This design was run with modified .lib files in place of the original ASAP7 PDK's. Gate delays, capacitances and power were changed (see the excerpt below), so these are not the results of the original ASAP7. The PDK's .lef, .gds and wire RC files are unchanged.

--- config.mk ---
export PLATFORM = asap7
export DESIGN_NAME = rtc_display_refresh
export DESIGN_NICKNAME = d
export VERILOG_FILES = /design/src/rtl/rtc_display_refresh.sv
export SDC_FILE = /design/constraint.sdc
export NUM_CORES = 1
export LEC_CHECK = 0
export BUFFER_PORTS_ARGS = -buffer_cell BUFx3_ASAP7_75t_R
export CAP_MARGIN = 20
export CORE_ASPECT_RATIO = 1.1
export CORE_MARGIN = 0.5
export CORE_UTILIZATION = 53
export CORNER = TC
export DETAILED_ROUTE_END_ITERATION = 12
export PLACE_DENSITY_LB_ADDON = 0.12
export SYNTH_ARGS = -nofsm -noshare
export SYNTH_HDL_FRONTEND = slang
export SYNTH_SLANG_ARGS = --single-unit
export TC_NLDM_LIB_FILES = /design/modified/asap7sc7p5t_AO_RVT_TT_nldm_211120.lib /design/modified/asap7sc7p5t_INVBUF_RVT_TT_nldm_220122.lib /design/modified/asap7sc7p5t_OA_RVT_TT_nldm_211120.lib /design/modified/asap7sc7p5t_SIMPLE_RVT_TT_nldm_211120.lib /design/modified/asap7sc7p5t_SEQ_RVT_TT_nldm_220123.lib
--- constraint.sdc ---
# times in ps, capacitances in fF
create_clock -name CLK -period 840 [get_ports CLK]
set_clock_uncertainty 10 [all_clocks]
set_input_delay 84 -clock CLK [delete_from_list [all_inputs] [get_ports CLK]]
set_output_delay 84 -clock CLK [all_outputs]
set_load 3 [all_outputs]
--- src/rtl/rtc_display_refresh.sv ---
`default_nettype none
// ============================================================================
// Module   : rtc_display_refresh
// Purpose  : Once per video frame, at the start of vertical blanking, reads
//            the date/time, timer and status registers from the RTC bus
//            controller into staging registers, then publishes all of them
//            in a single cycle so the display never shows a torn time.
// Options  : REFRESH_TIMER_EN - when defined, the timer registers
//            (0x41..0x43) are read and HORAT/MINT/SEGT are driven; when
//            undefined, they are tied to 0x00.
// Revision : 1.0 - initial release
// ============================================================================
module rtc_display_refresh #(
  parameter int V_ACTIVE = 480,
  parameter int TIMEOUT  = 255
) (
  input  logic       CLK,
  input  logic       RST,
  input  logic [9:0] ADDRV,
  input  logic       BUS_BUSY,
  output logic       RD_REQ,
  output logic [7:0] RD_ADDR,
  input  logic       RD_ACK,
  input  logic [7:0] RD_DATA,
  output logic [7:0] ANO,
  output logic [7:0] MES,
  output logic [7:0] DIA,
  output logic [7:0] HORA,
  output logic [7:0] MIN,
  output logic [7:0] SEG,
  output logic [7:0] HORAT,
  output logic [7:0] MINT,
  output logic [7:0] SEGT,
  output logic       ALARMA,
  output logic       FRAME_OK,
  output logic [7:0] SKIP_CNT,
  output logic [7:0] ERR_CNT
);

`ifdef REFRESH_TIMER_EN
  localparam int c_NUM_READS = 10;
`else
  localparam int c_NUM_READS = 7;
`endif
  // STATUS is always the last read and feeds ALARMA directly, so it is not staged
  localparam int         c_NUM_STAGE = c_NUM_READS - 1;
  localparam logic [3:0] c_LAST_IDX  = 4'(c_NUM_READS - 1);
  localparam logic [7:0] c_TIMEOUT   = 8'(TIMEOUT);
  localparam logic [9:0] c_V_ACTIVE  = 10'(V_ACTIVE);

  typedef enum logic [2:0] {
    S_IDLE   = 3'd0,
    S_REQ    = 3'd1,
    S_GAP    = 3'd2,
    S_COMMIT = 3'd3,
    S_ABORT  = 3'd4
  } state_t;

  state_t     r_state;
  state_t     w_state_next;
  logic [3:0] r_idx;
  logic [3:0] w_idx_next;
  logic [7:0] r_wait;
  logic       r_blank_q;
  logic       w_blank;
  logic       w_trigger;
  logic       w_ack;
  logic       w_commit_load;
  logic       r_rd_req;
  logic [7:0] r_rd_addr;
  logic [7:0] r_stage [c_NUM_STAGE];
  logic [7:0] r_ano, r_mes, r_dia, r_hora, r_min, r_seg;
  logic       r_alarma;
  logic       r_frame_ok;
  logic [7:0] r_skip_cnt;
  logic [7:0] r_err_cnt;

  // Read schedule: index -> RTC register address (STATUS 0x00 falls to default)
  function automatic logic [7:0] f_addr(input logic [3:0] idx);
    case (idx)
      4'd0:    f_addr = 8'h21;
      4'd1:    f_addr = 8'h22;
      4'd2:    f_addr = 8'h23;
      4'd3:    f_addr = 8'h24;
      4'd4:    f_addr = 8'h25;
      4'd5:    f_addr = 8'h26;
`ifdef REFRESH_TIMER_EN
      4'd6:    f_addr = 8'h41;
      4'd7:    f_addr = 8'h42;
      4'd8:    f_addr = 8'h43;
`endif
      default: f_addr = 8'h00;
    endcase
  endfunction

  assign w_blank       = (ADDRV >= c_V_ACTIVE);
  assign w_trigger     = w_blank && !r_blank_q;
  assign w_ack         = (r_state == S_REQ) && RD_ACK;
  // The final ack loads the outputs so they are already visible in the COMMIT cycle
  assign w_commit_load = w_ack && (r_idx == c_LAST_IDX);

  // State register
  always_ff @(posedge CLK) begin
    if (RST) begin
      r_state <= S_IDLE;
      r_idx   <= 4'd0;
    end else begin
      r_state <= w_state_next;
      r_idx   <= w_idx_next;
    end
  end

  // Next-state and read-index sequencing
  always_comb begin
    w_state_next = r_state;
    w_idx_next   = r_idx;
    case (r_state)
      S_IDLE: begin
        if (w_trigger && !BUS_BUSY) begin
          w_state_next = S_REQ;
          w_idx_next   = 4'd0;
        end
      end
      S_REQ: begin
        if (RD_ACK) begin
          w_state_next = (r_idx == c_LAST_IDX) ? S_COMMIT : S_GAP;
        end else if ((r_wait + 8'd1) == c_TIMEOUT) begin
          w_state_next = S_ABORT;
        end
      end
      S_GAP: begin
        w_state_next = S_REQ;
        w_idx_next   = r_idx + 4'd1;
      end
      S_COMMIT, S_ABORT: begin
        w_state_next = S_IDLE;
        w_idx_next   = 4'd0;
      end
      default: begin
        w_state_next = S_IDLE;
        w_idx_next   = 4'd0;
      end
    endcase
  end

  // Bus request, wait counter, staging, committed outputs and statistics
  always_ff @(posedge CLK) begin
    if (RST) begin
      r_blank_q  <= 1'b0;
      r_rd_req   <= 1'b0;
      r_rd_addr  <= 8'h00;
      r_wait     <= 8'd0;
      for (int i = 0; i < c_NUM_STAGE; i++) r_stage[i] <= 8'h00;
      r_ano      <= 8'h00;
      r_mes      <= 8'h00;
      r_dia      <= 8'h00;
      r_hora     <= 8'h00;
      r_min      <= 8'h00;
      r_seg      <= 8'h00;
      r_alarma   <= 1'b0;
      r_frame_ok <= 1'b0;
      r_skip_cnt <= 8'd0;
      r_err_cnt  <= 8'd0;
    end else begin
      r_blank_q <= w_blank;
      r_rd_req  <= (w_state_next == S_REQ);
      if (w_state_next == S_REQ) r_rd_addr <= f_addr(w_idx_next);
      // Counts only consecutive unacknowledged REQ cycles; zero everywhere else
      r_wait <= ((r_state == S_REQ) && !RD_ACK) ? r_wait + 8'd1 : 8'd0;
      for (int i = 0; i < c_NUM_STAGE; i++) begin
        if (w_ack && (r_idx == 4'(i))) r_stage[i] <= RD_DATA;
      end
      if (w_commit_load) begin
        r_seg    <= r_stage[0];
        r_min    <= r_stage[1];
        r_hora   <= r_stage[2];
        r_dia    <= r_stage[3];
        r_mes    <= r_stage[4];
        r_ano    <= r_stage[5];
        r_alarma <= RD_DATA[0];
      end
      r_frame_ok <= w_commit_load;
      if ((r_state == S_IDLE) && w_trigger && BUS_BUSY && (r_skip_cnt != 8'hFF))
        r_skip_cnt <= r_skip_cnt + 8'd1;
      if ((r_state == S_ABORT) && (r_err_cnt != 8'hFF))
        r_err_cnt <= r_err_cnt + 8'd1;
    end
  end

`ifdef REFRESH_TIMER_EN
  logic [7:0] r_horat, r_mint, r_segt;

  // Timer values committed together with the date/time
  always_ff @(posedge CLK) begin
    if (RST) begin
      r_segt  <= 8'h00;
      r_mint  <= 8'h00;
      r_horat <= 8'h00;
    end else if (w_commit_load) begin
      r_segt  <= r_stage[6];
      r_mint  <= r_stage[7];
      r_horat <= r_stage[8];
    end
  end

  assign HORAT = r_horat;
  assign MINT  = r_mint;
  assign SEGT  = r_segt;
`else
  assign HORAT = 8'h00;
  assign MINT  = 8'h00;
  assign SEGT  = 8'h00;
`endif

  assign RD_REQ   = r_rd_req;
  assign RD_ADDR  = r_rd_addr;
  assign ANO      = r_ano;
  assign MES      = r_mes;
  assign DIA      = r_dia;
  assign HORA     = r_hora;
  assign MIN      = r_min;
  assign SEG      = r_seg;
  assign ALARMA   = r_alarma;
  assign FRAME_OK = r_frame_ok;
  assign SKIP_CNT = r_skip_cnt;
  assign ERR_CNT  = r_err_cnt;

endmodule
`default_nettype wire
--- asap7_excerpts/config.mk ---
# Some lines of asap7/config.mk
# The design's config.mk overrides what is set with ?=.
export DONT_USE_CELLS          = *x1p*_ASAP7* *xp*_ASAP7*
export DONT_USE_CELLS          += SDF* ICG*
export PLACE_DENSITY ?= 0.60
export MIN_ROUTING_LAYER       ?= M2
export MIN_CLK_ROUTING_LAYER   ?= M4
export MAX_ROUTING_LAYER       ?= M7
--- asap7_excerpts/tech.lef ---
# Some lines of asap7/lef/asap7_tech_1x_201209.lef
LAYER M2
  TYPE ROUTING ;
  DIRECTION HORIZONTAL ;
  WIDTH 0.018 ;
  PITCH 0.045 0.036 ;
END M2
LAYER M3
  TYPE ROUTING ;
  DIRECTION VERTICAL ;
  PITCH 0.036 ;
  WIDTH 0.018 ;
END M3
LAYER M4
  TYPE ROUTING ;
  DIRECTION HORIZONTAL ;
  PITCH 0.048 ;
  WIDTH 0.024 ;
END M4
LAYER M5
  TYPE ROUTING ;
  DIRECTION VERTICAL ;
  PITCH 0.048 ;
  WIDTH 0.024 ;
END M5
LAYER M6
  TYPE ROUTING ;
  DIRECTION HORIZONTAL ;
  PITCH 0.064 ;
  WIDTH 0.032 ;
END M6
LAYER M7
  TYPE ROUTING ;
  DIRECTION VERTICAL ;
  PITCH 0.064 ;
  WIDTH 0.032 ;
  TYPE ROUTING ;
  DIRECTION VERTICAL ;
END M7
# Some lines of asap7/lef/asap7sc7p5t_28_R_1x_220121a.lef
SITE asap7sc7p5t
  CLASS CORE ;
  SIZE 0.054 BY 0.270 ;
END asap7sc7p5t
--- asap7_excerpts/setRC.tcl ---
# Some lines of asap7/setRC.tcl
# Resistance in kohm and capacitance in fF, per um of wire. Final timing uses extracted values instead.
set_layer_rc -layer M2 -resistance 4.62311E-02 -capacitance 1.84542E-01
set_layer_rc -layer M3 -resistance 3.63251E-02 -capacitance 1.53955E-01
set_layer_rc -layer M4 -resistance 2.03083E-02 -capacitance 1.89434E-01
set_layer_rc -layer M5 -resistance 1.93005E-02 -capacitance 1.71593E-01
set_layer_rc -layer M6 -resistance 1.18619E-02 -capacitance 1.76146E-01
set_layer_rc -layer M7 -resistance 1.25311E-02 -capacitance 1.47030E-01
set_wire_rc -signal -resistance 3.23151E-02 -capacitance 1.73323E-01
set_wire_rc -clock -resistance 5.13971E-02 -capacitance 1.44549E-01
--- asap7_excerpts/modified/cells.lib ---
/* Modified .lib (not the original ASAP7 values) */
/* Excerpt of the modified library that the flow read. It holds, for a selection of cell families,
   the type with the most total area after synthesis of run 1. Some cells of the worst setup path
   after synthesis of run 1 are included. Delay tables are given for some arcs of that path, cut to
   the rows and columns near its slews and loads. Where several tables fit an arc's edges, the
   slowest sets its delay; tables that set no delay on this path are left out. Further tables are
   examples, with their first few index points only. Units and nominal conditions, the same in each
   file, are given once. Other cells, attributes and tables are omitted. */
/* /design/modified/asap7sc7p5t_AO_RVT_TT_nldm_211120.lib (modified) */
library (asap7sc7p5t_AO_RVT_TT_nldm_211120) {
  delay_model : table_lookup;
  capacitive_load_unit (1,ff);
  leakage_power_unit : "1pW";
  time_unit : "1ps";
  voltage_unit : "1V";
  input_threshold_pct_fall : 50;
  input_threshold_pct_rise : 50;
  nom_voltage : 0.7;
  output_threshold_pct_fall : 50;
  output_threshold_pct_rise : 50;
  slew_lower_threshold_pct_fall : 10;
  slew_lower_threshold_pct_rise : 10;
  slew_upper_threshold_pct_fall : 90;
  slew_upper_threshold_pct_rise : 90;
  lu_table_template (delay_template_7x7_x1) {
    variable_1 : input_net_transition;
    variable_2 : total_output_net_capacitance;
  }
  power_lut_template (power_template_7x7_x1) {
    variable_1 : input_transition_time;
    variable_2 : total_output_net_capacitance;
  }
  cell (AO21x1_ASAP7_75t_R) {
    area : 0.08748;
    leakage_power () {
      value : 168.653;
    }
    pin (Y) {
      direction : output;
      function : "(A1 * A2) + (B)";
      internal_power () {
        related_pin : "B";
        when : "(!A1 * !A2)";
        rise_power (power_template_7x7_x1) {
          index_1 ("5, 10");
          index_2 ("0.72, 1.44");
          values ( \
            "0.117244, 0.121946", \
            "0.112418, 0.116855" \
          );
        }
      }
    }
    pin (A1) {
      direction : input;
      capacitance : 0.745074;
      rise_capacitance : 0.745074;
      fall_capacitance : 0.733622;
    }
    pin (A2) {
      direction : input;
      capacitance : 0.763827;
      rise_capacitance : 0.763827;
      fall_capacitance : 0.763277;
    }
    pin (B) {
      direction : input;
      capacitance : 0.764788;
      rise_capacitance : 0.756443;
      fall_capacitance : 0.764788;
    }
  }
  cell (AO21x2_ASAP7_75t_R) {
    area : 0.10206;
    pin (Y) {
      direction : output;
      function : "(A1 * A2) + (B)";
      timing () {
        related_pin : "A2";
        timing_sense : positive_unate;
        timing_type : combinational;
        cell_fall (delay_template_7x7_x1) {
          index_1 ("40, 80");
          index_2 ("2.88, 5.76");
          values ( \
            "43.0077, 49.5603", \
            "53.2326, 60.0738" \
          );
        }
      }
    }
    pin (A1) {
      direction : input;
      capacitance : 0.745494;
      rise_capacitance : 0.745494;
      fall_capacitance : 0.735346;
    }
    pin (A2) {
      direction : input;
      capacitance : 0.766212;
      rise_capacitance : 0.766212;
      fall_capacitance : 0.765673;
    }
    pin (B) {
      direction : input;
      capacitance : 0.767078;
      rise_capacitance : 0.757376;
      fall_capacitance : 0.767078;
    }
  }
  cell (AO32x2_ASAP7_75t_R) {
    area : 0.13122;
    pin (Y) {
      direction : output;
      function : "(A1 * A2 * A3) + (B1 * B2)";
      timing () {
        related_pin : "B2";
        timing_sense : positive_unate;
        timing_type : combinational;
        when : "(A1 * A2 * !A3 * B1)";
        cell_rise (delay_template_7x7_x1) {
          index_1 ("20, 40");
          index_2 ("1.44, 2.88");
          values ( \
            "36.1423, 41.2443", \
            "41.3317, 46.4617" \
          );
        }
      }
    }
    pin (A1) {
      direction : input;
      capacitance : 0.681255;
      rise_capacitance : 0.675265;
      fall_capacitance : 0.681255;
    }
    pin (A2) {
      direction : input;
      capacitance : 0.558319;
      rise_capacitance : 0.558319;
      fall_capacitance : 0.553975;
    }
    pin (A3) {
      direction : input;
      capacitance : 0.621753;
      rise_capacitance : 0.621753;
      fall_capacitance : 0.617189;
    }
    pin (B1) {
      direction : input;
      capacitance : 0.595582;
      rise_capacitance : 0.595582;
      fall_capacitance : 0.595528;
    }
    pin (B2) {
      direction : input;
      capacitance : 0.537801;
      rise_capacitance : 0.537801;
      fall_capacitance : 0.530939;
    }
  }
  cell (AOI211x1_ASAP7_75t_R) {
    area : 0.17496;
    pin (Y) {
      direction : output;
      function : "(!A1 * !B * !C) + (!A2 * !B * !C)";
      timing () {
        related_pin : "C";
        timing_sense : negative_unate;
        timing_type : combinational;
        when : "(!A1 * A2 * !B)";
        cell_rise (delay_template_7x7_x1) {
          index_1 ("10, 20, 40");
          index_2 ("0.72, 1.44");
          values ( \
            "15.4529, 20.4519", \
            "18.8532, 23.8252", \
            "23.6791, 30.1165" \
          );
        }
      }
    }
    pin (A1) {
      direction : input;
      capacitance : 1.10061;
      rise_capacitance : 1.0899;
      fall_capacitance : 1.10061;
    }
    pin (A2) {
      direction : input;
      capacitance : 1.21278;
      rise_capacitance : 1.19163;
      fall_capacitance : 1.21278;
    }
    pin (B) {
      direction : input;
      capacitance : 1.1801;
      rise_capacitance : 1.16173;
      fall_capacitance : 1.1801;
    }
    pin (C) {
      direction : input;
      capacitance : 1.29201;
      rise_capacitance : 1.29201;
      fall_capacitance : 1.2911;
    }
  }
  cell (AOI221x1_ASAP7_75t_R) {
    area : 0.20412;
    pin (Y) {
      direction : output;
      function : "(!A1 * !B1 * !C) + (!A1 * !B2 * !C) + (!A2 * !B1 * !C) + (!A2 * !B2 * !C)";
      timing () {
        related_pin : "A1";
        timing_sense : negative_unate;
        timing_type : combinational;
        when : "(A2 * !B1 * !B2 * !C)";
        cell_fall (delay_template_7x7_x1) {
          index_1 ("20, 40");
          index_2 ("1.44, 2.88, 5.76");
          values ( \
            "28.4772, 38.1424, 57.1855", \
            "36.0717, 45.5307, 65.1884" \
          );
        }
      }
    }
    pin (A1) {
      direction : input;
      capacitance : 1.18225;
      rise_capacitance : 1.15986;
      fall_capacitance : 1.18225;
    }
    pin (A2) {
      direction : input;
      capacitance : 1.11952;
      rise_capacitance : 1.10789;
      fall_capacitance : 1.11952;
    }
    pin (B1) {
      direction : input;
      capacitance : 1.18183;
      rise_capacitance : 1.16515;
      fall_capacitance : 1.18183;
    }
    pin (B2) {
      direction : input;
      capacitance : 1.12708;
      rise_capacitance : 1.11877;
      fall_capacitance : 1.12708;
    }
    pin (C) {
      direction : input;
      capacitance : 1.1648;
      rise_capacitance : 1.1648;
      fall_capacitance : 1.16381;
    }
  }
}
/* /design/modified/asap7sc7p5t_INVBUF_RVT_TT_nldm_220122.lib (modified) */
library (asap7sc7p5t_INVBUF_RVT_TT_nldm_211120) {
  lu_table_template (delay_template_7x7_x1) {
    variable_1 : input_net_transition;
    variable_2 : total_output_net_capacitance;
  }
  cell (BUFx2_ASAP7_75t_R) {
    area : 0.0729;
    leakage_power () {
      value : 180.082;
    }
    pin (Y) {
      direction : output;
      function : "A";
    }
    pin (A) {
      direction : input;
      capacitance : 0.518251;
      rise_capacitance : 0.518251;
      fall_capacitance : 0.518203;
    }
  }
  cell (BUFx6f_ASAP7_75t_R) {
    area : 0.1458;
    pin (Y) {
      direction : output;
      function : "A";
      timing () {
        related_pin : "A";
        timing_sense : positive_unate;
        timing_type : combinational;
        cell_rise (delay_template_7x7_x1) {
          index_1 ("20, 40, 80");
          index_2 ("2.88, 5.76, 11.52");
          values ( \
            "23.2761, 26.116, 31.1203", \
            "29.1582, 32.085, 37.1443", \
            "37.1786, 40.2428, 45.3901" \
          );
        }
      }
    }
    pin (A) {
      direction : input;
      capacitance : 1.16678;
      rise_capacitance : 1.16564;
      fall_capacitance : 1.16678;
    }
  }
  cell (INVx1_ASAP7_75t_R) {
    area : 0.04374;
    leakage_power () {
      value : 56.7863;
    }
    pin (Y) {
      direction : output;
      function : "!A";
      timing () {
        related_pin : "A";
        timing_sense : negative_unate;
        timing_type : combinational;
        cell_rise (delay_template_7x7_x1) {
          index_1 ("5, 10, 20");
          index_2 ("0.72, 1.44");
          values ( \
            "4.55872, 6.49523", \
            "5.74158, 7.66649", \
            "7.65151, 10.0773" \
          );
        }
      }
    }
    pin (A) {
      direction : input;
      capacitance : 0.619928;
      rise_capacitance : 0.619928;
      fall_capacitance : 0.619647;
    }
  }
}
/* /design/modified/asap7sc7p5t_OA_RVT_TT_nldm_211120.lib (modified) */
library (asap7sc7p5t_OA_RVT_TT_nldm_211120) {
  lu_table_template (delay_template_7x7_x1) {
    variable_1 : input_net_transition;
    variable_2 : total_output_net_capacitance;
  }
  power_lut_template (power_template_7x7_x1) {
    variable_1 : input_transition_time;
    variable_2 : total_output_net_capacitance;
  }
  cell (OA211x2_ASAP7_75t_R) {
    area : 0.11664;
    leakage_power () {
      value : 125.172;
    }
    pin (Y) {
      direction : output;
      function : "(A1 * B * C) + (A2 * B * C)";
      timing () {
        related_pin : "A1";
        timing_sense : positive_unate;
        timing_type : combinational;
        cell_rise (delay_template_7x7_x1) {
          index_1 ("5, 10");
          index_2 ("1.44, 2.88");
          values ( \
            "18.2344, 21.1364", \
            "19.2111, 22.1166" \
          );
        }
      }
      internal_power () {
        related_pin : "C";
        when : "(!A1 * A2 * B)";
        rise_power (power_template_7x7_x1) {
          index_1 ("5, 10");
          index_2 ("1.44, 2.88, 5.76");
          values ( \
            "0.271852, 0.280782, 0.29219", \
            "0.269005, 0.278135, 0.290328" \
          );
        }
      }
    }
    pin (A1) {
      direction : input;
      capacitance : 0.580829;
      rise_capacitance : 0.574916;
      fall_capacitance : 0.580829;
    }
    pin (A2) {
      direction : input;
      capacitance : 0.615121;
      rise_capacitance : 0.614815;
      fall_capacitance : 0.615121;
    }
    pin (B) {
      direction : input;
      capacitance : 0.468636;
      rise_capacitance : 0.468636;
      fall_capacitance : 0.461183;
    }
    pin (C) {
      direction : input;
      capacitance : 0.4813;
      rise_capacitance : 0.4813;
      fall_capacitance : 0.471069;
    }
  }
}
/* /design/modified/asap7sc7p5t_SIMPLE_RVT_TT_nldm_211120.lib (modified) */
library (asap7sc7p5t_SIMPLE_RVT_TT_nldm_211120) {
  lu_table_template (delay_template_7x7_x1) {
    variable_1 : input_net_transition;
    variable_2 : total_output_net_capacitance;
  }
  cell (AND3x1_ASAP7_75t_R) {
    area : 0.08748;
    leakage_power () {
      value : 168.269;
    }
    pin (Y) {
      direction : output;
      function : "(A * B * C)";
    }
    pin (A) {
      direction : input;
      capacitance : 0.583857;
      rise_capacitance : 0.583211;
      fall_capacitance : 0.583857;
    }
    pin (B) {
      direction : input;
      capacitance : 0.547485;
      rise_capacitance : 0.547485;
      fall_capacitance : 0.53569;
    }
    pin (C) {
      direction : input;
      capacitance : 0.546767;
      rise_capacitance : 0.546767;
      fall_capacitance : 0.533884;
    }
  }
  cell (AND4x1_ASAP7_75t_R) {
    area : 0.10206;
    pin (Y) {
      direction : output;
      function : "(A * B * C * D)";
      timing () {
        related_pin : "D";
        timing_sense : positive_unate;
        timing_type : combinational;
        cell_rise (delay_template_7x7_x1) {
          index_1 ("5, 10, 20");
          index_2 ("0.72, 1.44, 2.88");
          values ( \
            "34.9145, 39.8238, 48.0678", \
            "35.9863, 40.8951, 49.1327", \
            "37.8254, 42.7261, 50.9582" \
          );
        }
      }
    }
    pin (A) {
      direction : input;
      capacitance : 0.588674;
      rise_capacitance : 0.587528;
      fall_capacitance : 0.588674;
    }
    pin (B) {
      direction : input;
      capacitance : 0.546996;
      rise_capacitance : 0.546996;
      fall_capacitance : 0.535757;
    }
    pin (C) {
      direction : input;
      capacitance : 0.543811;
      rise_capacitance : 0.543811;
      fall_capacitance : 0.530729;
    }
    pin (D) {
      direction : input;
      capacitance : 0.562101;
      rise_capacitance : 0.562101;
      fall_capacitance : 0.549254;
    }
  }
  cell (NAND2x1_ASAP7_75t_R) {
    area : 0.08748;
    leakage_power () {
      value : 88.4984;
    }
    pin (Y) {
      direction : output;
      function : "(!A) + (!B)";
      timing () {
        related_pin : "A";
        timing_sense : negative_unate;
        timing_type : combinational;
        cell_rise (delay_template_7x7_x1) {
          index_1 ("5, 10");
          index_2 ("0.72, 1.44");
          values ( \
            "7.36774, 9.47232", \
            "8.58567, 10.7593" \
          );
        }
      }
    }
    pin (A) {
      direction : input;
      capacitance : 1.33675;
      rise_capacitance : 1.33675;
      fall_capacitance : 1.28786;
    }
    pin (B) {
      direction : input;
      capacitance : 1.33695;
      rise_capacitance : 1.33494;
      fall_capacitance : 1.33695;
    }
  }
  cell (NOR3x1_ASAP7_75t_R) {
    area : 0.16038;
    leakage_power () {
      value : 79.6331;
    }
    pin (Y) {
      direction : output;
      function : "(!A * !B * !C)";
      timing () {
        related_pin : "A";
        timing_sense : negative_unate;
        timing_type : combinational;
        cell_rise (delay_template_7x7_x1) {
          index_1 ("5, 10, 20");
          index_2 ("0.72, 1.44");
          values ( \
            "6.87251, 9.11332", \
            "7.88257, 10.1855", \
            "9.68018, 12.3286" \
          );
        }
      }
    }
    pin (A) {
      direction : input;
      capacitance : 1.25005;
      rise_capacitance : 1.25005;
      fall_capacitance : 1.24712;
    }
    pin (B) {
      direction : input;
      capacitance : 1.2143;
      rise_capacitance : 1.16562;
      fall_capacitance : 1.2143;
    }
    pin (C) {
      direction : input;
      capacitance : 1.17344;
      rise_capacitance : 1.11962;
      fall_capacitance : 1.17344;
    }
  }
  cell (OR3x1_ASAP7_75t_R) {
    area : 0.08748;
    leakage_power () {
      value : 107.677;
    }
    pin (Y) {
      direction : output;
      function : "(A) + (B) + (C)";
      timing () {
        related_pin : "A";
        timing_sense : positive_unate;
        timing_type : combinational;
        cell_rise (delay_template_7x7_x1) {
          index_1 ("5, 10");
          index_2 ("0.72, 1.44");
          values ( \
            "8.7811, 10.8009", \
            "9.88706, 11.903" \
          );
        }
      }
    }
    pin (A) {
      direction : input;
      capacitance : 0.567849;
      rise_capacitance : 0.567849;
      fall_capacitance : 0.565836;
    }
    pin (B) {
      direction : input;
      capacitance : 0.53094;
      rise_capacitance : 0.520073;
      fall_capacitance : 0.53094;
    }
    pin (C) {
      direction : input;
      capacitance : 0.531214;
      rise_capacitance : 0.519334;
      fall_capacitance : 0.531214;
    }
  }
  cell (TIELOx1_ASAP7_75t_R) {
    area : 0.04374;
    leakage_power () {
      value : 2.74828;
    }
    pin (L) {
      direction : output;
      function : "0";
    }
  }
  cell (XNOR2x2_ASAP7_75t_R) {
    area : 0.16038;
    leakage_power () {
      value : 312.229;
    }
    pin (Y) {
      direction : output;
      function : "(A * B) + (!A * !B)";
      timing () {
        related_pin : "A";
        timing_sense : positive_unate;
        timing_type : combinational;
        when : "B";
        cell_rise (delay_template_7x7_x1) {
          index_1 ("5, 10");
          index_2 ("1.44, 2.88");
          values ( \
            "18.3222, 21.4143", \
            "19.2882, 22.3799" \
          );
        }
      }
    }
    pin (A) {
      direction : input;
      capacitance : 1.34226;
      rise_capacitance : 1.33638;
      fall_capacitance : 1.34226;
    }
    pin (B) {
      direction : input;
      capacitance : 1.29768;
      rise_capacitance : 1.29768;
      fall_capacitance : 1.15336;
    }
  }
}
/* /design/modified/asap7sc7p5t_SEQ_RVT_TT_nldm_220123.lib (modified) */
library (asap7sc7p5t_SEQ_RVT_TT_nldm_220123) {
  lu_table_template (delay_template_7x7) {
    variable_1 : input_net_transition;
    variable_2 : total_output_net_capacitance;
  }
  power_lut_template (passive_power_template_7x1) {
    variable_1 : input_transition_time;
  }
  cell (DFFHQNx1_ASAP7_75t_R) {
    area : 0.2916;
    leakage_power () {
      value : 213.655;
    }
    pin (QN) {
      direction : output;
      function : "IQN";
      timing () {
        related_pin : "CLK";
        timing_sense : non_unate;
        timing_type : rising_edge;
        cell_rise (delay_template_7x7) {
          index_1 ("5, 10");
          index_2 ("0.72, 1.44, 2.88");
          values ( \
            "43.1348, 47.6178, 54.9193", \
            "44.7224, 49.2105, 56.5136" \
          );
        }
      }
    }
    pin (CLK) {
      direction : input;
      capacitance : 0.531704;
      rise_capacitance : 0.531403;
      fall_capacitance : 0.531704;
      internal_power () {
        when : "(!D * !QN)";
        fall_power (passive_power_template_7x1) {
          index_1 ("5, 10, 20");
          values ( \
            "0.625482, 0.621741, 0.615312" \
          );
        }
      }
    }
    pin (D) {
      direction : input;
      capacitance : 0.625881;
      rise_capacitance : 0.625881;
      fall_capacitance : 0.622391;
    }
    ff (IQN,IQNN) {
      clocked_on : "CLK";
      next_state : "!D";
    }
  }
}
The following results are with the modified .lib, not the original.
* Word level (Yosys, flattened, before mapping)
Memory sizes are Yosys's and may differ from the RTL's. A register that Yosys moved wholly into a read port is not among the register bits.
Index checks and enable logic that the tools add are counted.
** Cells by class
- Reduce and logical (&&, ||, !) cells :: 22
- Bitwise gates (word level) :: 7
- $add $sub $neg :: 4
- $lt $le $gt $ge :: 1
- Muxes and demuxes :: 34
- Equality and inequality tests :: 18
** Operators by type and width (number)
- two-way mux 8 bit :: 6
- case mux 6 bit (6 select lines) :: 1
- adder 8 x 1 -> 8 bit (second input constant) :: 3
- two-way mux 1 bit :: 21
- == test 4 x 3 -> 1 bit (second input constant) :: 5
- == test 4 x 2 -> 1 bit (second input constant) :: 4
- != test 8 bit (second input constant) :: 2
- logical AND 1 bit :: 15
- case mux 4 bit (3 select lines) :: 1
- >= comparator 10 x 9 -> 1 bit (second input constant) :: 1
- two-way mux 3 bit :: 3
- case mux 3 bit (3 select lines) :: 1
- == test 4 x 1 -> 1 bit (second input constant) :: 2
- == test 8 bit (second input constant) :: 1
- logical NOT 4 bit :: 2
- == test 3 x 1 -> 1 bit (second input constant) :: 2
- bitwise OR 1 bit :: 6
- adder 4 x 1 -> 4 bit (second input constant) :: 1
- two-way mux 4 bit :: 1
- == test 3 x 2 -> 1 bit (second input constant) :: 1
- == test 3 bit (second input constant) :: 1
- logical NOT 1 bit :: 3
- logical NOT 3 bit :: 1
- OR reduction 2 bit :: 1
- NOT 1 bit :: 1
** Word-level totals
- Word-level logic and storage cells :: 97
- Bits in writable memories :: 48
- Input port bits :: 22
- Output and inout port bits :: 99
- Memories kept :: 1
- Flip-flop bits (word level) :: 43
** Memories
- r_stage :: words 6, width 8, read ports 6, clocked after memory_dff 6, write ports 6, RTL line 71 : logic [7:0] r_stage [c_NUM_STAGE];

* Logic depth before layout (Yosys ltp)
Gate-level depths: netlist of run 1.
- Depth in word-level cells :: 7
- Depth in mapped cells :: 9
- Depth with buffers taken out :: 6

* Worst setup path after synthesis of run 1
Ideal clock, no wire load.
- Kind :: input to register
- Start point :: in RD_ACK
- End point :: reg r_rd_addr[2] (netlist: RD_ADDR[2])
- Setup slack :: 507.1 ps
- Required time :: 811.0 ps
- Setup time :: 19.0 ps
- Stages on the path :: 6
- Buffers on the path :: 1
- Data arrival time :: 303.9 ps
- Path through :: AND4x1 -> BUFx6f -> AOI221x1 -> AO21x2 -> AOI211x1 -> AO32x2
** On the way
- Longest elaborated chain between the ends :: 3
** Ends and longest elaborated chain
- from (decl) :: RTL line 23 : input logic RD_ACK,
- two-way mux 3 bit :: RTL line 125 : if (RD_ACK) begin
- case mux 3 bit (3 select lines) :: RTL line 117 : case (r_state)
- == test 3 x 1 -> 1 bit :: RTL line 167 : if (w_state_next == S_REQ) r_rd_addr <= f_addr(w_idx_next);
- to (signal assigned) :: RTL line 167
- to (decl) :: RTL line 70 : logic [7:0] r_rd_addr;
Every way passes these cells.
A chain may end at the register's enable or synchronous reset.

* Worst setup path in the final report of run 1
- Start point :: reg r_idx[1]
- End point :: reg r_mes[3] (netlist: MES[3]) (read register of r_stage)
** On the way
- Longest elaborated chain between the ends :: 2
** Ends and longest elaborated chain
- from (decl) :: RTL line 61 : logic [3:0] r_idx;
- from (signal assigned) :: RTL line 109 : r_idx <= w_idx_next;
- == test 4 x 3 -> 1 bit :: RTL line 100 : assign w_commit_load = w_ack && (r_idx == c_LAST_IDX);
- logical AND 1 bit :: RTL line 100
- to (decl) :: RTL line 72 : logic [7:0] r_ano, r_mes, r_dia, r_hora, r_min, r_seg;
Every way passes these cells.

* Cells and area after synthesis of run 1, for the excerpt's cell types
** Cells by type
- DFFHQNx1 :: number 135, total area 39.366 sq um
- AO21x1 :: number 70, total area 6.124 sq um
- OA211x2 :: number 52, total area 6.065 sq um
- INVx1 :: number 131, total area 5.730 sq um
- BUFx2 :: number 65, total area 4.738 sq um
- NOR3x1 :: number 16, total area 2.566 sq um
- AND3x1 :: number 19, total area 1.662 sq um
- OR3x1 :: number 16, total area 1.400 sq um
- XNOR2x2 :: number 8, total area 1.283 sq um
- NAND2x1 :: number 14, total area 1.225 sq um
- BUFx6f :: number 7, total area 1.021 sq um
- AND4x1 :: number 8, total area 0.816 sq um
- AOI211x1 :: number 3, total area 0.525 sq um
- AO21x2 :: number 2, total area 0.204 sq um
- AOI221x1 :: number 1, total area 0.204 sq um
- AO32x2 :: number 1, total area 0.131 sq um
- TIELOx1 :: number 1, total area 0.044 sq um
- types not in the excerpt (17) :: number 134, total area 14.128 sq um
- total :: number 683, total area 87.232 sq um

* Worst setup path after synthesis of run 1, arc by arc
Ideal clock, no wire load.
** Start of the path
- Kind :: input to register
- Arrival at the input port :: 84.0 ps
** Arcs
- AND4x1 :: arc D to Y, edge in and out rise to rise, input slew 0.0 ps, fanout 2, load 2.14 fF, cell delay 42.8 ps, output arrival 126.8 ps
- BUFx6f :: arc A to Y, edge in and out rise to rise, input slew 32.2 ps, fanout 10, load 9.07 fF, cell delay 32.6 ps, output arrival 159.4 ps
- AOI221x1 :: arc A1 to Y, edge in and out rise to fall, input slew 21.3 ps, fanout 3, load 3.35 fF, cell delay 41.7 ps, output arrival 201.1 ps
- AO21x2 :: arc A2 to Y, edge in and out fall to fall, input slew 63.3 ps, fanout 5, load 3.58 fF, cell delay 50.6 ps, output arrival 251.7 ps
- AOI211x1 :: arc C to Y, edge in and out fall to rise, input slew 22.6 ps, fanout 1, load 0.54 fF, cell delay 18.2 ps, output arrival 269.9 ps
- AO32x2 :: arc B2 to Y, edge in and out rise to rise, input slew 22.7 ps, fanout 1, load 0.63 fF, cell delay 34.0 ps, output arrival 303.9 ps
** End of the path
- Data arrival time :: 303.9 ps
- Required time :: 811.0 ps
- Setup slack :: 507.1 ps

The following results are with the modified .lib, not the original.
==> results of run 1 <==
==> power groups by stage <==
stage | combinational [mW] | sequential, mW | clock (mW)
floorplan | 0.0213 | 0.218 | 0
global placement | 0.0229 | 0.219 | 0
detailed placement | 0.0230 | 0.219 | 0
CTS | 0.0234 | 0.211 | 0.255
global route | 0.0249 | 0.210 | 0.261
finish | 0.0238 | 0.211 | 0.253
==> area by class of cell <==
class | instances | area [um^2]
well taps | 98 | 2.858
multi-input cells | 336 | 35.63
inverters | 132 | 5.788
clock buffers | 25 | 5.103
clock inverters | 7 | 0.6853
tie cells | 28 | 1.225
repair buffers | 102 | 9.054
flip-flops and latches | 135 | 39.37
fillers | 880 | 61.03
==> cell usage after synthesis <==
master,count,area share
AO21x1,70,0.070
OA211x2,52,0.070
NOR2x1,7,0.0070
AO32x1,1,0.0013
DFFHQNx1,135,0.45
AOI211x1,3,0.0060
OA33x2,1,0.0017
AOI21x1,5,0.0067
OA21x2,37,0.043
OR3x1,16,0.016
NOR3x1,16,0.029
BUFx4f,1,0.0013
NAND2x1,14,0.014
XOR2x2,1,0.0018
XNOR2x2,8,0.015
BUFx2,65,0.054
AND2x2,16,0.016
AND2x4,2,0.0033
BUFx3,6,0.0060
OR2x2,8,0.0080
AND3x1,19,0.019
BUFx6f,7,0.012
TIELOx1,1,0.00050
OR4x1,8,0.0094
AO31x2,1,0.0027
AND4x1,8,0.0094
AOI221x1,1,0.0023
OR5x1,1,0.0013
INVx2,1,0.00067
AO32x2,1,0.0015
NAND3x1,1,0.0018
AO21x2,2,0.0023
OAI21x1,37,0.049
INVx1,131,0.066
==> repair_timing <==
item	CTS	global route
endpoints found under the setup margin	0	0
hold buffers	4	5
endpoints found under the hold margin	6	20
==> how the worst max path moves through the flow <==
stage	start	to	slack (ps)	depth (start not counted)
2_1_floorplan	RD_ACK	RD_ADDR[2]	507	6
3_3_place_gp	r_idx[1]	SEG[4]	395	5
3_5_place_dp	r_idx[1]	MES[3]	383	7
4_1_cts	r_idx[1]	MES[3]	375	7
5_1_grt	r_idx[1]	MES[3]	354	7
6_report	r_idx[1]	MES[3]	372	7
==> stage by stage <==
stage	cell area [um^2]	utilization	hold WS [ps]	instances	worst slack [ps]
floorplan	88.41	-	44.93	710	507.1
global placement	92.83	0.5775	45.98	820	394.6
detailed placement	93.27	0.5802	46.24	822	383.1
CTS	99.35	0.6181	0.6985	858	374.9
global route	99.71	0.6203	2.467	863	353.6
finish	99.71	0.6203	8.326	863	371.6
==> metal layers <==
layer  wire length, um  share of wire  vias to the layer above
M1                   -              -                     2321
M2                 557           0.38                     3022
M3                 734           0.50                      268
M4                 119          0.081                       88
M5                  60          0.041                        0
M6                   0              0                        0
M7                   0              0                        -
==> sequential cells by signal, summed over array words and instances, names as in the netlist, 8 cells and up <==
signal	flops
SKIP_CNT	8
DIA	8
HORA	8
ANO	8
ERR_CNT	8
MIN	8
r_stage	48
MES	8
r_wait	8
SEG	8
==> kinds of logic after synthesis <==
family / after synthesis / synth area share
simple gates: 116 / 0.1349
xor+xnor: 9 / 0.01655
flops: 135 / 0.4513
compound gates: 211 / 0.2571
other cells: 1 / 0.0005014
buf+inv: 211 / 0.1397
==> worst min-delay path, delay by kind of cell <==
| kind | cells | cell delay, ps |
|---|---|---|
| buf+inv | 1 | 18 |
| simple gates | 1 | 17 |
| compound gates | 1 | 11 |
==> metrics.md, run 1 <==
| Metric | Value |
|---|---|
| Total track usage | 0.09815 |
| Seq pwr share | 0.432 |
| WL per Instance | 1.706 um |
| Antenna diodes | 0 |
| M2 usage | 0.2052 |
| Hold Fails Final Rpt | 0 |
| Core Box Area | 160.7 um^2 |
| Crit Path Max Fanout | 51 |
| Seq cells post-synth | 135 |
| Fmax | 2135 MHz |
| CTS clock-pin slew for the worst setup and hold paths | 19 ps |
| Gr ovfl total | 0 |
| Measured slew at the worst slew-check pin | 198.2 ps |
| P_int | 0.3864 mW |
| Most frequent cells in the layout | DFFHQNx1 (135), INVx1 (131), BUFx3 (91) |
| Share of layout cells above drive strength 1 | 0.3451 |
| TritonCTS Sinks | 135 |
| R2r setup slk | 372 ps |
| Post-synth cell types | 34 |
| Clk pwr share | 0.519 |
| Register-to-Register Path Depth | 7 |
| Worst Setup End Kind | register |
| Top Usage Layer GRT | M2 |
| Routability Congestion | 0.5235 |
| Via count | 5699 |
| Final Max Tran Viols | 0 |
| Final setup TNS | 0 ps |
| I/O Buffers | 87 |
| Commonest non-fill, non-tap cell in the layout | DFFHQNx1 |
| Synthesized area per cell | 0.1277 um^2 |
| Num rows | 49 |
| Final total power | 0.4874 mW |
| Logic gate share of total power | 0.049 |
| Peak VDD IR | 1.906 mV |
| Ys Warns | 3 |
| Crit-path max cell delay | 99 ps |
| # IOs | 121 |
| Mapped Cells | 683 |
| Outcome | completed |
| CTS tree | built |
| Crit-path slowest cell | BUFx3 |
| Hold path endpoint | r_state[0] |
| First DRT Iteration DRCs | 101 |
| Hold path cells | 3 |
| Clock buffer depth | 2 |
| Vias per inst | 6.604 |
| Crit Path Category | register to register |
| Vias in the first global route | 5526 |
| RSZ-0062 raised after global routing | false |
| Final cycle utilization of the critical path | 0.5576 |
| Worst Path Required | 922 ps |
| Clock latency on the worst-skew pair | 100 ps |
| Die Height | 14.46 um |
| CTS Buf Count | 17 |
| Die area | 191.3 um^2 |
| Slew headroom | 0.3807 |
| Period minus WS final | 468.4 ps |
| Reg2reg start | r_idx[1] |
| P_sw | 0.1008 mW |
| Kind of start point of the critical path | register |
| Clk root buf | BUFx4 |
| Arr. time, crit path | 551 ps |
| Cell area after synthesis | 87.23 um^2 |
| Total routed wirelength | 1.472 mm |
| Final net count | 774 |
| First-pass GRT wire length | 2.448 mm |
| Crit path max-delay family | buffers and inverters |
| Drt drc | 0 |
| Dpl hpwl | 990.8 um |
| CTS resizes | 0 |
| Setup violators final | 0 |
| Area growth, synth to finish | 14.31% |
| Lkg Pwr | 117.6 nW |
| M3 usage | 0.1974 |
| HP Start | BUS_BUSY |
| Critical R2R Capture | MES[3] |
| Initial Util | 0.5427 |
| Sequential area share after synthesis | 0.4513 |
| H-tree depth | 4 |
| Largest net degree at the start of global routing | 73 |
| Post-route ant nets | 0 |
| M4 Track Usage GR | 0.03881 |
| Worst hold-check path type | input port to register |
| CP Cell Sequence | INVx1 -> AND4x1 -> BUFx3 -> NAND2x1 -> BUFx10 -> BUFx12 -> OA211x2 |
| Max-cap viol count | 0 |
| Die Wd | 13.23 um |
| Setup repair bufs after CTS | 0 |
| Pre-Repair DR Iteration Count | 3 |
| Sw frac | 0.2068 |
| Crit path buffers/inverters | 4 |
| Cell Pwr Density | 4888 mW/mm^2 |
Power figures use the tool's default switching activity.
==> inputs of run 2 (changes only) <==
--- a/config.mk
+++ b/config.mk
@@ -5,11 +5,12 @@
 export SDC_FILE = /design/constraint.sdc
 export NUM_CORES = 1
 export LEC_CHECK = 0
+export ABC_AREA = 1
 export BUFFER_PORTS_ARGS = -buffer_cell BUFx3_ASAP7_75t_R
 export CAP_MARGIN = 20
 export CORE_ASPECT_RATIO = 1.1
 export CORE_MARGIN = 0.5
-export CORE_UTILIZATION = 53
+export CORE_UTILIZATION = 51
 export CORNER = TC
 export DETAILED_ROUTE_END_ITERATION = 12
 export PLACE_DENSITY_LB_ADDON = 0.12
==> constraint.sdc (replaced) <==
# times in ps, capacitances in fF
create_clock -name CLK -period 430 [get_ports CLK]
set_clock_uncertainty 10 [all_clocks]
set_input_delay 43 -clock CLK [delete_from_list [all_inputs] [get_ports CLK]]
set_output_delay 43 -clock CLK [all_outputs]
set_load 3 [all_outputs]
The following results are with the modified .lib, not the original.
==> metrics.md, run 2 <==
| Metric | Value |
|---|---|
| Dpl hpwl | 942.8 um |
| Num rows | 50 |
| Cell Pwr Density | 9463 mW/mm^2 |
| Vias per inst | 5.956 |
| Share of layout cells above drive strength 1 | 0.2907 |
| Antenna diodes | 0 |
| Kind of start point of the critical path | register |
| RSZ-0062 raised after global routing | false |
| Worst Setup End Kind | register |
| Crit-path slowest cell | OR2x2 |
| Register area | 39.37 um^2 |
| Synth async-reset ratio | 0 |
| Most frequent cell after synthesis | INVx1 |
| CTS Buf Count | 17 |
| Top-area cell type share of the netlist area | 0.4606 |
| I/O Buffers | 87 |
| First-pass GRT wire length | 2.278 mm |
| Area growth, synth to finish | 18.54% |
| Final net count | 814 |
| Synth area leader | DFFHQNx1 |
| Worst hold-check path type | input port to register |
| Vias in the first global route | 5240 |
| Crit Path Category | register to register |
| CTS clock-pin slew for the worst setup and hold paths | 19 ps |
| TritonCTS Sinks | 135 |
| Seq cells post-synth | 135 |
| Final cycle utilization of the critical path | 0.7452 |
| Initial Util | 0.5165 |
| Mapped Cells | 676 |
| Outcome | completed |
| Top reg by flops | r_stage |
| Max reg flops | 48 |
| Largest net degree at the start of global routing | 73 |
| H-tree depth | 4 |
| Total routed wirelength | 1.384 mm |
| Clk root buf | BUFx4 |
| Post-synth cell types | 31 |
| CTS tree | built |
| Synth cell count leaders | INVx1 (174), DFFHQNx1 (135), NAND2x1 (86) |
| Sequential area share after synthesis | 0.4606 |
| Worst Path Required | 510 ps |
| Arr. time, crit path | 401 ps |
| Hold Fails Final Rpt | 0 |
| Most common cell on crit path | NAND2x1 |
| Routability Congestion | 0.5465 |
| Via count | 5390 |
| Crit path buffers/inverters | 1 |
| Crit Path Max Fanout | 42 |
| Most frequent cells in the layout | INVx1 (173), DFFHQNx1 (135), BUFx3 (87) |
| Die area | 194.5 um^2 |
| Final Util | 0.6122 |
| Setup repair bufs after CTS | 0 |
| Clock latency on the worst-skew pair | 101 ps |
| Die Height | 14.58 um |
| Gr ovfl total | 0 |
| Ys Warns | 3 |
| Peak VDD IR | 3.510 mV |
| Area of the multi-input gates | 33.02 um^2 |
| WL per Instance | 1.529 um |
| Crit path max-delay family | simple AND/OR/NAND/NOR gates |
| Crit-path max cell delay | 73 ps |
| Pre-Repair DR Iteration Count | 4 |
| Total track usage | 0.09051 |
| Lkg Pwr | 105.3 nW |
| Cell area after synthesis | 85.47 um^2 |
| Setup violators final | 0 |
| # fillers | 900 |
| Measured slew at the worst slew-check pin | 313.6 ps |
| Main area contributors after synthesis | DFFHQNx1 (46%), INVx1 (8.9%), NAND2x1 (8.8%), OAI22x1 (7.0%), OA211x2 (6.7%) |
| Die Wd | 13.34 um |
| Clock buffer depth | 2 |
| Core Box Area | 165.5 um^2 |
| Drt drc | 0 |
| Period minus WS final | 320.4 ps |
| Post-route ant nets | 0 |
| Final Max Tran Viols | 0 |
| Commonest non-fill, non-tap cell in the layout | INVx1 |
| Final setup TNS | 0 ps |
| Fmax | 3121 MHz |
| Synthesized area per cell | 0.1264 um^2 |
| Main synth FF type | DFFHQNx1 |
| CP Cell Sequence | NAND2x1 -> NOR2x2 -> NAND2x2 -> OR2x2 -> BUFx6f -> NAND2x1 -> OA211x2 |
| First DRT Iteration DRCs | 79 |
| # IOs | 121 |
| Slew headroom | 0.01986 |
| Max-cap viol count | 0 |
[run 2: worst register-to-register path, stage by stage (launching register included)]
cell,delay (ps)
DFFHQNx1,58
NAND2x1,22
NOR2x2,16
NAND2x2,21
OR2x2,75
BUFx6f,73
NAND2x1,13
OA211x2,25
[run 2: timing repair]
item | in CTS | in global routing
hold endpoints to repair | 78 | 8
gates resized for setup | 0 | 0
hold buffers | 30 | 7
[run 2: cell families (layout without fill, tap and decap cells)]
logic type                after synthesis  in the layout  synth area share
and+or+nand+nor                       171            171            0.1856
DFF                                   135            135            0.4606
other                                   1             28         0.0005118
xor gates and xnor gates                6              6           0.01126
buffers and inverters                 234            336            0.1525
AOI/OAI and AO/OA                     129            129            0.1895
[run 2: power breakdown]
group,switching (mW),internal (mW),total [mW]
logic,0.0318,0.0196,0.0515
registers,0.00199,0.408,0.410
clock network,0.165,0.332,0.497
[run 2: per-layer routing]
layer,wire length [um],vias to the layer above,global-route usage,part of all wire
M4,86,86,0.03397,0.062
M1,-,2287,-,-
M6,0,0,0,0
M5,56,0,0.03262,0.040
M7,0,-,0,0
M3,703,236,0.1875,0.51
M2,537,2781,0.1872,0.39
[run 2: area by class of cell]
cell class,count,share of cell area
clock inverters,6,0.01007
inverters,177,0.07699
repair buffers,127,0.1061
flip-flops and latches,135,0.3885
tie cells,28,0.01209
multi-input cells,306,0.3259
well taps,100,0.02878
clock buffers,26,0.05152
[run 2: worst paths after layout]
kind / cells past startpoint / startpoint / slack (ps) / end
worst min register to register: 1 / r_stage[5][6] / 36 / r_stage[5][6]
worst max-delay path: 7 / r_state[1] / 110 / MIN[0]
worst min-delay path: 5 / RD_ACK / 5 / r_state[2]
worst max register to register: 7 / r_state[1] / 110 / MIN[0]
[run 2: through the flow]
stage	instances	area [um^2]	worst slack (ps)	total power, mW	hold WS (ps)
2_1_floorplan	703	86.65	189.7	0.4661	33.66
3_3_place_gp	836	92.38	122.3	0.4696	36.45
3_5_place_dp	836	92.38	118.4	0.4700	36.39
4_1_cts	898	100.8	115.2	0.9609	0.4380
5_1_grt	905	101.3	102.1	0.9754	0.2435
6_report	905	101.3	109.6	0.9588	4.510
==> inputs of run 3 (changes only) <==
--- a/config.mk
+++ b/config.mk
@@ -5,12 +5,12 @@
 export SDC_FILE = /design/constraint.sdc
 export NUM_CORES = 1
 export LEC_CHECK = 0
-export ABC_AREA = 1
+export ABC_AREA = 0
 export BUFFER_PORTS_ARGS = -buffer_cell BUFx3_ASAP7_75t_R
 export CAP_MARGIN = 20
 export CORE_ASPECT_RATIO = 1.1
 export CORE_MARGIN = 0.5
-export CORE_UTILIZATION = 51
+export CORE_UTILIZATION = 53
 export CORNER = TC
 export DETAILED_ROUTE_END_ITERATION = 12
 export PLACE_DENSITY_LB_ADDON = 0.12
==> constraint.sdc (replaced) <==
# times in ps, capacitances in fF
create_clock -name CLK -period 310 [get_ports CLK]
set_clock_uncertainty 10 [all_clocks]
set_input_delay 31 -clock CLK [delete_from_list [all_inputs] [get_ports CLK]]
set_output_delay 31 -clock CLK [all_outputs]
set_load 3 [all_outputs]
The following results are with the modified .lib, not the original.
==> metrics.md, run 3 (synthesis results as in run 1) <==
| Metric | Value |
|---|---|
| Outcome | completed |
| Post-route ant nets | 0 |
| Fmax | 3254 MHz |
| Die Height | 14.46 um |
| Reg2reg start | r_state[0] |
| Period minus WS final | 307.3 ps |
| R2r setup slk | 3 ps |
| Die area | 191.3 um^2 |
| CTS Buf Count | 17 |
| Most frequent cells in the layout | DFFHQNx1 (135), INVx1 (131), BUFx3 (104) |
| Crit-path max cell delay | 59 ps |
| P_sw | 0.2628 mW |
| WL per Instance | 1.676 um |
| Antenna diodes | 0 |
| Clock buffer depth | 2 |
| Sw frac | 0.1982 |
| Routability Congestion | 0.5370 |
| Setup violators final | 0 |
| Measured slew at the worst slew-check pin | 162.1 ps |
| First-pass GRT wire length | 2.547 mm |
| Pre-Repair DR Iteration Count | 3 |
| Design area | 103.7 um^2 |
| Num rows | 49 |
| Clk root buf | BUFx4 |
| Max reg flops | 48 |
| Area growth, synth to finish | 18.90% |
| Min Hold Slack | 5.189 ps |
| Arr. time, crit path | 383 ps |
| Gr ovfl total | 0 |
| Kind of start point of the critical path | register |
| Finished Layout Cells | 911 |
| TritonCTS Sinks | 135 |
| Crit Path Max Fanout | 34 |
| I/O Buffers | 87 |
| Slew headroom | 0.4934 |
| Crit Path Category | register to register |
| CTS clock-pin slew for the worst setup and hold paths | 18 ps |
| Top reg by flops | r_stage |
| Clk pwr share | 0.511 |
| Final Util | 0.6453 |
| Final cycle utilization of the critical path | 0.9914 |
| CTS tree | built |
| Worst Setup End Kind | register |
| Clock latency on the worst-skew pair | 100 ps |
| Total routed wirelength | 1.527 mm |
| Final Max Tran Viols | 0 |
| H-tree depth | 4 |
| Worst Path Required | 386 ps |
| Vias in the first global route | 5735 |
| Die Wd | 13.23 um |
| Stages on worst setup path | 6 |
| P_int | 1.063 mW |
| # IOs | 121 |
| Cell Count Post-Placement | 841 |
| Share of layout cells above drive strength 1 | 0.3887 |
| Largest net degree at the start of global routing | 60 |
| Final net count | 822 |
| Max-cap viol count | 0 |
| Register-to-Register Path Depth | 6 |
| Crit path buffers/inverters | 3 |
| # fillers | 861 |
| Via count | 5878 |
| First DRT Iteration DRCs | 124 |
| Vias per inst | 6.452 |
| Lkg Pwr | 126.0 nW |
| CP Cell Sequence | INVx2 -> AND4x1 -> BUFx8 -> BUFx4f -> AO21x1 -> OA211x2 |
| Critical R2R Capture | HORA[2] |
| RSZ-0062 raised after global routing | true |
| Crit path max-delay family | buffers and inverters |
| Total track usage | 0.1016 |
| Placed standard-cell area | 95.13 um^2 |
| Worst hold-check path type | input port to register |
| Hold Fails Final Rpt | 0 |
| HP Start | ADDRV[7] |
| Cell Pwr Density | 12780 mW/mm^2 |
| Commonest non-fill, non-tap cell in the layout | DFFHQNx1 |
| Dpl hpwl | 1.039 mm |
| Seq pwr share | 0.431 |
| Crit-path slowest cell | BUFx8 |
| Peak VDD IR | 5.037 mV |
| Final total power | 1.326 mW |
| Initial Util | 0.5427 |
| Drt drc | 0 |
| Logic gate share of total power | 0.058 |
| Core Box Area | 160.7 um^2 |
| Hold path endpoint | r_blank_q |
| Hold path cells | 5 |
==> run 3: cell count changes in the layout (fill, tap and decap cells not counted), moves of 26 or more <==
cell,change
OA21x2,+32
AO21x1,+67
NOR2x1,-26
OAI22x1,-41
NAND2x1,-72
INVx1,-42
==> run 3: what timing repair did <==
| item | 4_1_cts | 5_1_grt |
|---|---|---|
| resized for setup | 3 | 3 |
| hold buffers | 35 | 2 |
| setup endpoints to repair | 22 | 23 |
| pin swaps | 0 | 1 |
| hold endpoints to repair | 69 | 3 |
| setup buffers | 0 | 1 |
==> run 3: worst max-delay path by stage <==
stage,from,to,slack [ps]
detailed placement,r_state[0],r_stage[0][4],1
floorplan,r_state[0],RD_ADDR[2],-4
CTS,r_state[0],r_stage[2][2],0.02
global placement,r_state[0],HORA[3],5
finish,r_state[0],HORA[2],3
global route,r_state[1],RD_ADDR[2],-8
==> run 3: final cells by class <==
class	count	area, um^2	share of cell area
flip-flops and latches	135	39.37	0.3795
clock inverters	5	0.3937	0.003795
inverters	132	5.788	0.05581
clock buffers	27	5.293	0.05103
repair buffers	150	13.11	0.1264
well taps	98	2.858	0.02755
multi-input cells	336	35.69	0.3441
tie cells	28	1.225	0.01181
==> run 3: power by group through the flow <==
| stage | Clock (mW) | Combinational (mW) | Sequential [mW] |
|---|---|---|---|
| CTS | 0.682 | 0.0760 | 0.571 |
| global route | 0.699 | 0.0803 | 0.570 |
| global placement | 0 | 0.0664 | 0.592 |
| detailed placement | 0 | 0.0669 | 0.592 |
| finish | 0.678 | 0.0770 | 0.571 |
| floorplan | 0 | 0.0576 | 0.592 |
==> run 3: layer usage <==
layer | part of all wire | GRT usage | wire length (um)
M7 | 0 | 0 | 0
M6 | 0 | 0 | 0
M5 | 0.036 | 0.03279 | 55
M4 | 0.080 | 0.04005 | 122
M3 | 0.51 | 0.2112 | 784
M2 | 0.37 | 0.2115 | 564
==> run 3: worst reg2reg max path: stages, from the launching register on <==
cell and delay (ps):
DFFHQNx1 53, INVx2 9, AND4x1 50, BUFx8 59, BUFx4f 58, AO21x1 34, OA211x2 19
==> run 3: metrics by stage <==
step	TNS, ps	worst slack, ps
floorplan	-3.773	-3.773
global placement	0	4.728
detailed placement	0	1.209
CTS	0	0.02248
global route	-42.37	-8.408
finish	0	2.654
